**config.mk**
```make
export PLATFORM = ihp-sg13g2
export DESIGN_NAME = uart_rx_core
export DESIGN_NICKNAME = d
export VERILOG_FILES = /design/src/rtl/uart_rx_core.sv
export SDC_FILE = /design/constraint.sdc
export NUM_CORES = 1
export LEC_CHECK = 0
export BUFFER_PORTS_ARGS = -buffer_cell sg13g2_buf_2
export CORE_MARGIN = 22
export CORE_UTILIZATION = 41
export DETAILED_ROUTE_END_ITERATION = 10
export SLEW_MARGIN = 10
export SYNTH_ARGS = -nofsm -noshare
export SYNTH_HDL_FRONTEND = slang
export SYNTH_SLANG_ARGS = --single-unit
```
**constraint.sdc**
```tcl
create_clock -name CLK -period 1.8 [get_ports CLK]
set_clock_uncertainty 0.2 [all_clocks]
set_input_delay 0.18 -clock CLK [delete_from_list [all_inputs] [get_ports CLK]]
set_output_delay 0.18 -clock CLK [all_outputs]
set_load 0.02 [all_outputs]
```
**src/rtl/uart_rx_core.sv**
```systemverilog
// uart_rx_core: 8N1 UART receiver with a one-entry valid/ready holding register.
// Bytes are sampled at the middle of each bit period, counted from the
// synchronised falling edge of the start bit. Framing errors and overruns
// are reported as single-cycle pulses.
module uart_rx_core #(
  parameter int CLKS_PER_BIT = 104,
  parameter int CNT_W        = 16
) (
  input  logic       CLK,
  input  logic       RST,
  input  logic       SERIAL_RX,
  output logic [7:0] RX_DATA,
  output logic       RX_VALID,
  input  logic       RX_READY,
  output logic       FRAME_ERR,
  output logic       OVERRUN,
  output logic       BUSY
);

  // Refuse to elaborate with a bit period the counter cannot hold or that
  // leaves no room for a mid-bit sample.
  if (CLKS_PER_BIT < 4 || CLKS_PER_BIT > 65535 ||
      (longint'(1) << CNT_W) <= longint'(CLKS_PER_BIT)) begin : g_bad_param
    $error("uart_rx_core: illegal CLKS_PER_BIT/CNT_W combination");
  end

  typedef enum logic [1:0] {
    IDLE  = 2'd0,
    START = 2'd1,
    DATA  = 2'd2,
    STOP  = 2'd3
  } state_e;

  // Half a bit period lands the start-bit sample mid-bit; a full period
  // steps from one bit centre to the next.
  localparam logic [CNT_W-1:0] HALF_LOAD = CNT_W'(CLKS_PER_BIT / 2 - 1);
  localparam logic [CNT_W-1:0] FULL_LOAD = CNT_W'(CLKS_PER_BIT - 1);
  localparam logic [CNT_W-1:0] CNT_ONE   = CNT_W'(1);

  logic             sync1_q, sync2_q, rx_prev_q;
  logic             rx_s, rx_fall;

  state_e           state_q, state_d;
  logic [CNT_W-1:0] cnt_q, cnt_d;
  logic [2:0]       bit_idx_q, bit_idx_d;
  logic [7:0]       shift_q, shift_d;
  logic [7:0]       data_q, data_d;
  logic             valid_q, valid_d;
  logic             frame_err_q, frame_err_d;
  logic             overrun_q, overrun_d;

  assign rx_s    = sync2_q;
  assign rx_fall = rx_prev_q & ~rx_s;

  // Two-flop synchroniser plus a delayed copy for falling-edge detection.
  always_ff @(posedge CLK) begin
    // NOTE: sequential state uses non-blocking assignments so every flop
    // samples the pre-edge value of the others, whatever the statement order.
    if (!RST) begin
      sync1_q   <= 1'b1;
      sync2_q   <= 1'b1;
      rx_prev_q <= 1'b1;
    end else begin
      sync1_q   <= SERIAL_RX;
      sync2_q   <= sync1_q;
      rx_prev_q <= sync2_q;
    end
  end

  // FSM state register.
  always_ff @(posedge CLK) begin
    if (!RST) state_q <= IDLE;
    else      state_q <= state_d;
  end

  // Datapath and output registers: bit timer, shifter, holding register, pulses.
  always_ff @(posedge CLK) begin
    // NOTE: the holding register is reset explicitly because RX_DATA must
    // read 8'h00 after reset, not just be qualified by RX_VALID.
    if (!RST) begin
      cnt_q       <= '0;
      bit_idx_q   <= '0;
      shift_q     <= '0;
      data_q      <= '0;
      valid_q     <= 1'b0;
      frame_err_q <= 1'b0;
      overrun_q   <= 1'b0;
    end else begin
      cnt_q       <= cnt_d;
      bit_idx_q   <= bit_idx_d;
      shift_q     <= shift_d;
      data_q      <= data_d;
      valid_q     <= valid_d;
      frame_err_q <= frame_err_d;
      overrun_q   <= overrun_d;
    end
  end

  // Next-state, bit sampling and holding-register update.
  always_comb begin
    // NOTE: every signal assigned here gets a default first, so no path
    // leaves a value unassigned and no latch is inferred.
    state_d     = state_q;
    cnt_d       = cnt_q;
    bit_idx_d   = bit_idx_q;
    shift_d     = shift_q;
    data_d      = data_q;
    valid_d     = valid_q;
    frame_err_d = 1'b0;
    overrun_d   = 1'b0;

    // A transfer empties the holding register unless a load below refills it.
    if (valid_q && RX_READY) valid_d = 1'b0;

    unique case (state_q)
      IDLE: begin
        if (rx_fall) begin
          state_d = START;
          cnt_d   = HALF_LOAD;
        end
      end

      START: begin
        if (cnt_q == '0) begin
          if (!rx_s) begin
            state_d   = DATA;
            bit_idx_d = '0;
            cnt_d     = FULL_LOAD;
          end else begin
            // Line went back high before mid-start-bit: treat as a glitch.
            state_d = IDLE;
          end
        end else begin
          cnt_d = cnt_q - CNT_ONE;
        end
      end

      DATA: begin
        if (cnt_q == '0) begin
          shift_d = {rx_s, shift_q[7:1]};
          cnt_d   = FULL_LOAD;
          if (bit_idx_q == 3'd7) state_d = STOP;
          else                   bit_idx_d = bit_idx_q + 3'd1;
        end else begin
          cnt_d = cnt_q - CNT_ONE;
        end
      end

      STOP: begin
        if (cnt_q == '0) begin
          // Return immediately after the stop sample so a following start
          // bit can be caught without waiting out the rest of the stop bit.
          state_d = IDLE;
          if (!rx_s) begin
            frame_err_d = 1'b1;
          end else if (!valid_q || RX_READY) begin
            data_d  = shift_q;
            valid_d = 1'b1;
          end else begin
            overrun_d = 1'b1;
          end
        end else begin
          cnt_d = cnt_q - CNT_ONE;
        end
      end

      default: state_d = IDLE;
    endcase
  end

  assign RX_DATA   = data_q;
  assign RX_VALID  = valid_q;
  assign FRAME_ERR = frame_err_q;
  assign OVERRUN   = overrun_q;
  assign BUSY      = (state_q != IDLE);

endmodule

```
Word-level counts from Yosys, hierarchy flattened:

Index checks and enable logic that the tools add are counted.

* add/subtract/negate cells: 2
* eq/ne operators: 13
* reduce and logical (&&, ||, !) cells: 14
* bitwise gates (word level): 2
* muxes and demuxes: 25

Operators with widths (number)
* $mux W16: 5
* $pmux W16 S4: 1
* $logic_not A16 Y1: 1
* $ne A2 B2 Y1 const B: 8
* $sub A16 B1 Y16 const B: 1
* $mux W2: 6
* $mux W3: 4
* $reduce_and A5 Y1: 2
* $pmux W2 S4: 1
* $reduce_and A4 Y1: 2
* $mux W1: 7
* $pmux W3 S2: 1
* $reduce_and A3 Y1: 2
* $eq A2 B2 Y1 const B: 2
* $reduce_bool A2 Y1: 2
* $add A3 B1 Y3 const B: 1
* $eq A3 B3 Y1 const B: 1
* $ne A3 B3 Y1 const B: 1
* $eq A2 B1 Y1 const B: 1
* $logic_not A2 Y1: 1
* $reduce_and A2 Y1: 1
* $and A1 B1 Y1: 1
* $logic_and A1 B1 Y1: 1
* $logic_not A1 Y1: 1
* 2 further kinds: 2

* input port bits: 4
* output and inout port bits: 12
* register bits: 43

Longest topological paths before layout:

Gate-level depths: netlist of the first run.

* depth after elaboration: 6
* depth in mapped cells: 7

Worst setup path before layout of the first run:

OpenSTA, ideal clock, no wires.

* kind: reg-to-reg
* start: register cnt_q[7]
* end: register cnt_q[4]
* path buffers: 1
* period minus slack after synthesis: 1421 ps
* required time: 1462 ps
* stages on the path, launching flop included: 7
* arrival: 1083 ps
* setup time: 138 ps
* slack: 379 ps
* path through: dfrbpq_1 or4_1 nor4_2 buf_4 nand3_1 a21o_1 a221oi_1

* word-level cells in the longest chain between the ends: 3
* elaborated cells on any way between the ends: 7
* those cells by class: eq/ne: 2; mux: 3; reduce/logical: 2

Ends and longest elaborated chain
* from (decl): line 44 `logic [CNT_W-1:0] cnt_q, cnt_d;`
* from (signal assigned): line 89 `cnt_q <= cnt_d;`
* $logic_not A16 Y1 *: line 124, 139, 150
* $mux W16, or another cell as far along: line 139 `if (cnt_q == '0) begin`
* $pmux W16 S4 / $reduce_and A3 Y1 (equally long branches)

Mark *: on every way between the ends. The rest lies on a longest branch, timed or not.
A chain may end at the register's enable or synchronous reset.

Final worst setup path of the first run:

* start: register cnt_q[7]
* end: register state_q[0]

* word-level cells in the longest chain between the ends: 3
* elaborated cells on any way between the ends: 5
* those cells by class: eq/ne: 3; reduce/logical: 2

Ends and longest elaborated chain
* $logic_not A16 Y1 *: line 124, 139, 150
* $ne A2 B2 Y1 (no line)
* $reduce_and A5 Y1 (no line) *
* to (signal assigned): line 73 `else state_q <= state_d;`
* to (decl): line 43 `state_e state_q, state_d;`

Marked as above.

==> results of run 1 <==
==> per-stage QoR <==
| stage | hold slack (ns) | area [µm²] |
|---|---|---|
| after floorplan | 0.0477 | 4510 |
| after global placement | 0.0546 | 4640 |
| after detailed placement | 0.0547 | 4640 |
| after CTS | 0.0686 | 4840 |
| after global routing | 0.0747 | 4840 |
| final | 0.0661 | 4840 |
==> power breakdown <==
part | internal, mW | switching, mW
Sequential | 1.32 | 0.0189
Combinational | 0.113 | 0.204
Clock | 0.192 | 0.224
==> cell families after synthesis <==
group,Yosys count,share of synthesized area (%)
and+or+nand+nor,115,26.4
buffers and inverters,21,4.79
AOI/OAI and AO/OA,45,11.2
other,1,0.173
muxes,17,7.33
DFF,43,50.1
==> cell type report <==
type                    count  share of cell area (%)
clock buffers               9                    2.70
clock inverters             5                   0.562
inverters                   8                   0.899
multi-input cells         177                    39.0
flip-flops and latches     43                    43.5
tie cells                  43                    6.44
repair buffers             38                    6.89
==> metal layers <==
metal   part of all wire (%)  wire, µm  vias up  track usage, %
Metal2                    53      3760      811            12.1
Metal1                     -         -     1016               -
Metal4                   1.9       139        0               0
Metal3                    45      3250       25            7.75
Metal5                     0         0        -               0
==> cells in the final DEF, fill, tap and decap left out, types with 6 or more instances in the layout <==
cell type and n:
a21oi_1 15, dfrbpq_1 43, a221oi_1 7, and2_1 21, mux2_1 17, nand2b_1 8
buf_2 17, o21ai_1 15, nor2_1 11, nand3_1 18, tiehi 43, inv_1 13
nand2_1 14, buf_1 18, buf_4 9, nor3_1 6
==> worst max-delay path, stage by stage (launching register included) <==
cell and delay (ns):
dfrbpq_1 0.21, or4_1 0.26, nor4_2 0.21, buf_1 0.20, nand2_1 0.24, o21ai_1 0.15
and3_1 0.13
==> registers in the layout (all words and copies together), names as in the netlist <==
register,cells
FRAME_ERR,1
sync1_q,1
state_q,2
RX_VALID,1
rx_prev_q,1
shift_q,8
OVERRUN,1
bit_idx_q,3
RX_DATA,8
cnt_q,16
rx_s,1
==> final timing paths <==
check	end	start	slack, ns
setup / recovery	state_q[0]	cnt_q[7]	0.08
hold / removal	rx_s	sync1_q	0.07
setup reg to reg	state_q[0]	cnt_q[7]	0.08
hold reg to reg	rx_s	sync1_q	0.07
==> repair_timing <==
item	in CTS	in global routing
hold buffers	3	0
hold endpoints to repair	4	0
setup buffers	0	0
resized for setup	0	0
==> results.yml, run 1 <==
outcome:
  status: "finished, final reports clean"
floorplan:
  io_pins: 16
  die_x_um: 145
  taps: 0
  die_area_um2: 21100
  die_h_um: 145
  initial_core_util_pct: 42.5
  core_um2: 9910
  rows: 26
route:
  vias: 1852
  wl_um: 7150
  wl_per_cell_um: 22.1
  dr.pass1.iters: 4
  viasPerCell: 5.73
  drc: 0
  first_iter_violations: 98
  drtAntennaViolNets: 0
logic_synthesis:
  synth.most_common_cell: "dfrbpq_1"
  synth.yosys.warnings: 1
  yosys.area.top_type: "dfrbpq_1"
  synth_flop_cell: "dfrbpq_1"
  avgSynthCellArea_um2: 17.4
  synth_seq_cells: 43
  synthCells: 242
  syn_area_um2: 4210
  synth_commonest_cells: "dfrbpq_1 (43), and2_1 (21), nand3_1 (18), mux2_1 (17)"
  ys_seq_area_share_pct: 50.1
  synth_top_area_share_pct: 50.1
  yosysUniqueCellTypes: 35
  ys_top_cells_by_area: "dfrbpq_1 (50%), mux2_1 (7.3%), and2_1 (4.5%), nand3_1 (3.9%), a21oi_1 (3.2%)"
global_route:
  overflow: 0
  grt_pass1_wl_um: 11600
  grt_pass1_vias: 1921
  grt_use_total_pct: 4.84
  grt_start_max_net_pins: 9
  grt_antenna_before_repair: 0
worst_setup_path:
  cp.required_ns: 1.72
  reg2reg_depth: 6
  critPathArrivalTime_ns: 1.63
  cp-start-kind: "flop"
  worstSetupPathType: "flop to flop"
  cp-end-kind: "flop"
  cp_max_fo: 8
timing:
  grt_setup_unrepaired: "false"
  finalWorstSetupSlack_ns: 0.0841
  relSlewSlack_pct: 88.4
  fin_crit_ns: 1.72
  setup_violations: 0
  period_share_pct: 95.3
  hold_viol_final: 0
  fin_tns_setup_ns: 0
  drv_fanout: 0
  max_freq_mhz: 583
  tightest_slew_ns: 0.290
  drv_slew: 0
clocking:
  h-tree-depth: 3
  cts_tree: "built"
  cts_buffer_depth: 2
  clock_latency_ns: 0.24
  clkTransAtPathRegs_ns: 0.04
  clock_sinks: 43
  cts_buffers: 9
  root_buffer: "buf_4"
hold_path:
  whs_path_depth: 1
  hp-class: "flop to flop"
power_and_ir_drop:
  p_total_mw: 2.07
  power_per_cell_area_nw_per_um2: 428
  peakVddDrop_mv: 3.79
  power_leakage_nw: 334
layout:
  nets: 324
  syn_to_final_growth_pct: 15.2
  seqCellArea_um2: 2110
  layout.cells.non_filler: 323
  fillers: 592
  drive_gt1_share_pct: 10.5
  insertedDiodeCount: 0
  final_core_util_pct: 48.9
  multi_input_area_um2: 1890
placed_design:
  dp_slack_ns: 0.142
  dp_hpwl_um: 5310
  dp.cells: 306
  io_buffer_count: 15
  routabilityCongestion: 0.514
run:
  drv_cap: 0
Power figures use the tool's default switching activity.
==> run 2: changes to the inputs <==
- ABC_AREA: not set -> 1
==> run 2 against run 1 <==
Effect of this change: the run now ends with setup timing unresolved; power rose by 75%; critical endpoint is now RX_DATA[5]; design area rose by 19%; critical path type unchanged; global-route usage rose by 0.51 points; largest cell class unchanged.
==> results.yml, run 2 <==
worst_setup_path:
  reg2reg_depth: 16
  worstReg2RegEnd: "RX_DATA[5]"
  crit_cells: 16
  cp-start-kind: "flop"
  cp-startpoint: "cnt_q[0]"
  cp_slowest_stage_delay_ns: 0.19
  endpoint: "RX_DATA[5]"
  r2r_slack_ns: -0.17
  cp-end-kind: "flop"
  worstSetupPathType: "flop to flop"
  crit_family: "simple AND/OR/NAND/NOR gates"
  critPathArrivalTime_ns: 1.89
  cp_max_fo: 8
  cp_cell_sequence: "nor2_2 > nand3_1 > nor3_2 > buf_1 > nand3_1 > nor3_2 > nand3_1 > nor3_2 > nand3_1 > buf_4 > nor2_2 > nand2_2 > nor2b_2 > buf_8 > nor2_2 > nor2_2"
  cp.required_ns: 1.72
  path_buf_inv: 3
  crit_slowest_cell: "dfrbpq_2"
  worstReg2RegStart: "cnt_q[0]"
placed_design:
  routabilityCongestion: 0.494
  dp_slack_ns: -0.154
  post_dp_cell_area_um2: 4900
  dp.cells: 376
  io_buffer_count: 15
  dp_hpwl_um: 5190
logic_synthesis:
  yosys.area_share.simple_pct: 32.8
  synth_commonest_cells: "nand2_1 (75), dfrbpq_1 (43), inv_1 (31), a21oi_1 (23), nor2_1 (20)"
  synth.yosys.warnings: 1
  syn_area_um2: 4130
  synth_xor_area_share_pct: 2.11
  synth_top_area_share_pct: 51.0
  yosysUniqueCellTypes: 20
  synth_compound_area_share_pct: 8.12
  ys_seq_area_share_pct: 51.0
  synth_seq_cells: 43
  synth.most_common_cell: "nand2_1"
  yosys.area.top_type: "dfrbpq_1"
  synth.area.mux_share_pct: 0
  synth_comb_area_leader: "simple AND/OR/NAND/NOR gates"
  synthCells: 286
  ys_top_cells_by_area: "dfrbpq_1 (51%), nand2_1 (13%), a21oi_1 (5.1%), inv_1 (4.1%), nor2_1 (3.5%)"
  avgSynthCellArea_um2: 14.4
  synth_flop_cell: "dfrbpq_1"
global_route:
  grt_use_total_pct: 5.35
  grt_pass1_wl_um: 13100
  grt_pass1_vias: 2280
  grt_antenna_before_repair: 0
  overflow: 0
  grt_start_max_net_pins: 9
route:
  viasPerCell: 5.07
  dr_wl_metal4_um: 243
  top_layer: "Metal5"
  dr.pass1.iters: 4
  first_iter_violations: 110
  wl_um: 7740
  wl_metal3_um: 3000
  drc: 0
  vias: 2261
  drtAntennaViolNets: 0
  wl_metal2_um: 4500
  wl_per_cell_um: 17.4
clocking:
  clock_sinks: 43
  clock_latency_ns: 0.24
  cts_tree: "built"
  clkTransAtPathRegs_ns: 0.04
  root_buffer: "buf_4"
  cts_buffers: 9
  h-tree-depth: 3
  cts_buffer_depth: 2
timing:
  finalWorstSetupSlack_ns: -0.170
  whs_ns: 0.0266
  tightest_slew_ns: 0.219
  setup_violations: 39
  fin_crit_ns: 1.97
  drv_slew: 0
  hold_viol_final: 0
  drv_fanout: 0
  grt_setup_unrepaired: "true"
  fin_tns_setup_ns: -5.11
  period_share_pct: 109
  max_freq_mhz: 508
  relSlewSlack_pct: 91.2
layout:
  drive_gt1_share_pct: 24.9
  nets: 447
  largest_register_ffs: 16
  largest_register: "cnt_q"
  final_common_cell: "buf_1"
  insertedDiodeCount: 0
  final_core_util_pct: 58.8
  final_area_um2: 5770
  final_cell_mix: "buf_1 (82), nand2_1 (53), tiehi (43)"
  layout.cells.non_filler: 446
  syn_to_final_growth_pct: 39.7
outcome:
  status: "complete, but fails checks"
  violations: "setup timing"
power_and_ir_drop:
  power_per_cell_area_nw_per_um2: 629
  power_leakage_nw: 280
  peakVddDrop_mv: 4.42
  p_total_mw: 3.63
floorplan:
  rows: 26
  core_um2: 9810
  io_pins: 16
  die_area_um2: 20800
  die_h_um: 144
  initial_core_util_pct: 42.1
  taps: 0
  die_x_um: 144
hold_path:
  hp-class: "primary input to flop"
  hold_start: "RST"
run:
  drv_cap: 0
==> run 2: changes by cell type in the layout (fill, tap and decap cells not counted), moves of 17 or more <==
cell,previous run,this run
nand2_2,1,25
nor2_2,1,20
and2_1,21,0
nand2_1,14,53
buf_1,18,82
inv_1,13,34
mux2_1,17,0
==> run 2: worst min-delay path, cell delays in order <==
cell and delay (ns):
buf_2 0.08, inv_1 0.12, a21oi_2 0.05
==> run 2: repair_timing <==
item	4_1_cts	5_1_grt
setup endpoints to repair	37	40
cloned	0	0
setup buffers	57	6
hold endpoints to repair	6	0
pin swaps	8	24
gates resized for setup	29	28
hold buffers	3	0
==> run 2: power breakdown <==
group,internal [mW],total (mW),switching [mW]
registers,1.50,1.57,0.0767
logic,0.810,1.64,0.827
clock network,0.192,0.421,0.228
==> run 2: how the worst min path moves through the flow <==
stage	to	slack (ns)	cells past startpoint
2_1_floorplan	rx_s	0.05	1
3_3_place_gp	rx_s	0.05	1
3_5_place_dp	rx_s	0.06	1
4_1_cts	RX_VALID	0.02	3
5_1_grt	RX_VALID	0.03	3
6_report	RX_VALID	0.03	3
==> run 2: layer usage <==
layer,vias to the layer above,global-route usage (%)
Metal3,60,7.86
Metal4,2,0
Metal1,1224,-
Metal2,975,14.4
Metal5,-,0
==> run 2: logic make-up after synthesis <==
family                    Yosys count
other                               1
DFF                                43
AOI/OAI and AO/OA                  37
xor gates and xnor gates            6
buffers and inverters              40
and+or+nand+nor                   159
==> run 2: area by class of cell <==
cell class / instances / area, µm²
clock buffers: 9 / 131
clock inverters: 5 / 27.2
fillers: 554 / 4040
inverters: 31 / 172
multi-input cells: 202 / 1990
flip-flops and latches: 43 / 2110
tie cells: 43 / 312
repair buffers: 113 / 1030
==> run 3: changes to the inputs <==
- clock period: 1.8 -> 2.24 ns (I/O delays scaled with it)
==> run 3 against run 2 <==
Effect of this change: the flow now finishes without violations; count of clock-buffer cells in the layout unchanged; die area stayed put; register-to-register slack improved by 0.29 ns; via count decreased by 16%; flip-flop and latch count did not move; combinational power shrank 51%; routed wire length down 14%; design area decreased by 15%; critical endpoint is now RX_DATA[6]; largest cell class unchanged; highest routed layer is now Metal4.
==> results.yml, run 3 (synthesis gave the netlist of run 2 again) <==
worst_setup_path:
  crit_slowest_cell: "dfrbpq_1"
  crit_family: "simple AND/OR/NAND/NOR gates"
  path_common_cell: "nand3_1"
  cp-end-kind: "flop"
  critPathArrivalTime_ns: 2.04
  cp-start-kind: "flop"
  path_buf_inv: 2
  r2r_slack_ns: 0.12
  cp_slowest_stage_delay_ns: 0.23
  worstReg2RegStart: "cnt_q[0]"
  reg2reg_depth: 14
  worstSetupPathType: "flop to flop"
  cp_max_fo: 8
  worstReg2RegEnd: "RX_DATA[6]"
  cp_cell_sequence: "nor2_2 > nand3_1 > nor3_2 > nand3_1 > nor3_2 > nand3_1 > nor3_2 > nand3_1 > buf_1 > nor2_2 > buf_1 > nand4_1 > nand2_1 > nor2_2"
  cp-startpoint: "cnt_q[0]"
  cp.required_ns: 2.16
route:
  drc: 0
  drtAntennaViolNets: 0
  vias: 1903
  wl_um: 6620
  viasPerCell: 5.06
  wl_per_cell_um: 17.6
  first_iter_violations: 100
  dr.pass1.iters: 4
placed_design:
  routabilityCongestion: 0.496
  dp_slack_ns: 0.0672
  dp_hpwl_um: 4990
  io_buffer_count: 15
floorplan:
  taps: 0
  die_x_um: 144
  io_pins: 16
  rows: 26
  die_h_um: 144
  initial_core_util_pct: 42.1
  core_um2: 9810
  die_area_um2: 20800
run:
  drv_cap: 0
global_route:
  top_usage_layer: "Metal2"
  grt_pass1_vias: 1886
  grt_start_max_net_pins: 9
  overflow: 0
  gr-usage-metal2_pct: 10.8
  grt_util_metal3_pct: 7.66
  grt_use_total_pct: 4.52
  gr-usage-metal4_pct: 0
  grt_pass1_wl_um: 10900
  grt_antenna_before_repair: 0
clocking:
  cts_buffer_depth: 2
  clock_sinks: 43
  clkTransAtPathRegs_ns: 0.05
  cts_tree: "built"
  h-tree-depth: 3
  cts_buffers: 9
  clock_latency_ns: 0.23
  root_buffer: "buf_4"
hold_path:
  whs_endpoint: "OVERRUN"
  whs_path_depth: 3
  hp-class: "primary input to flop"
  hold_start: "RX_READY"
layout:
  largest_register_ffs: 16
  syn_to_final_growth_pct: 19.3
  final_common_cell: "nand2_1"
  nets: 377
  final_cell_mix: "nand2_1 (75), dfrbpq_1 (43), tiehi (43)"
  largest_register: "cnt_q"
  drive_gt1_share_pct: 13.0
  insertedDiodeCount: 0
timing:
  tightest_slew_ns: 0.185
  finalWorstSetupSlack_ns: 0.117
  whs_ns: 0.0240
  drv_slew: 0
  period_share_pct: 94.8
  fin_crit_ns: 2.12
  setup_violations: 0
  hold_viol_final: 0
  drv_fanout: 0
  fin_tns_setup_ns: 0
  relSlewSlack_pct: 92.6
  max_freq_mhz: 471
outcome:
  status: "finished, final reports clean"
power_and_ir_drop:
  power_leakage_nw: 317
  power_per_cell_area_nw_per_um2: 487
  p_total_mw: 2.40
  peakVddDrop_mv: 4.59
run 3: changes by cell type in the layout (fill, tap and decap cells not counted), sizes merged:
| cell | previous run | this run |
|---|---|---|
| buf | 119 | 49 |
run 3: what timing repair did:
item                                   in CTS  in global routing
endpoints found under the hold margin       3                  0
setup endpoints to repair                   0                 33
gates resized for setup                     0                  5
setup buffers                               0                  4
hold buffers                                3                  0
run 3: how the worst max path moves through the flow:
stage / to / slack (ns) / cells past startpoint
floorplan: RX_DATA[0] / 0.25 / 13
detailed placement: shift_q[0] / 0.07 / 12
finish: RX_DATA[6] / 0.12 / 14
global placement: shift_q[0] / 0.13 / 12
CTS: shift_q[0] / 0.05 / 12
global route: RX_DATA[3] / -0.04 / 14
run 3: layout make-up:
cell class	instances	area, µm²
Fill cell	624	4880
Sequential cell	43	2110
Clock buffer	9	131
Timing Repair Buffer	43	394
Inverter	31	169
Clock inverter	5	27.2
Multi-Input combinational cell	202	1790
Tie cell	43	312
run 3: metrics by stage:
stage / instances / instance area, µm² / util, %
2_1_floorplan: 328 / 4440 / -
3_3_place_gp: 355 / 4670 / 47.6
3_5_place_dp: 355 / 4670 / 47.6
4_1_cts: 372 / 4880 / 49.7
5_1_grt: 376 / 4930 / 50.2
6_report: 376 / 4930 / 50.2
run 3: metal layers:
| layer | vias to the layer above | wire [µm] |
|---|---|---|
| Metal1 | 1080 | - |
| Metal2 | 810 | 3530 |
| Metal3 | 13 | 3040 |
| Metal4 | 0 | 47 |
| Metal5 | - | 0 |
run 3: power by group:
| part | internal, mW | switching (mW) |
|---|---|---|
| registers | 1.20 | 0.0678 |
| clock network | 0.154 | 0.180 |
| logic | 0.341 | 0.457 |
| total | 1.69 | 0.705 |
run 3: worst reg2reg max path, delay by kind of cell, from the launching register on:
family        cells  stage delay [ns]
simple gates     12             1.32
flops             1             0.23
buf+inv           2             0.27
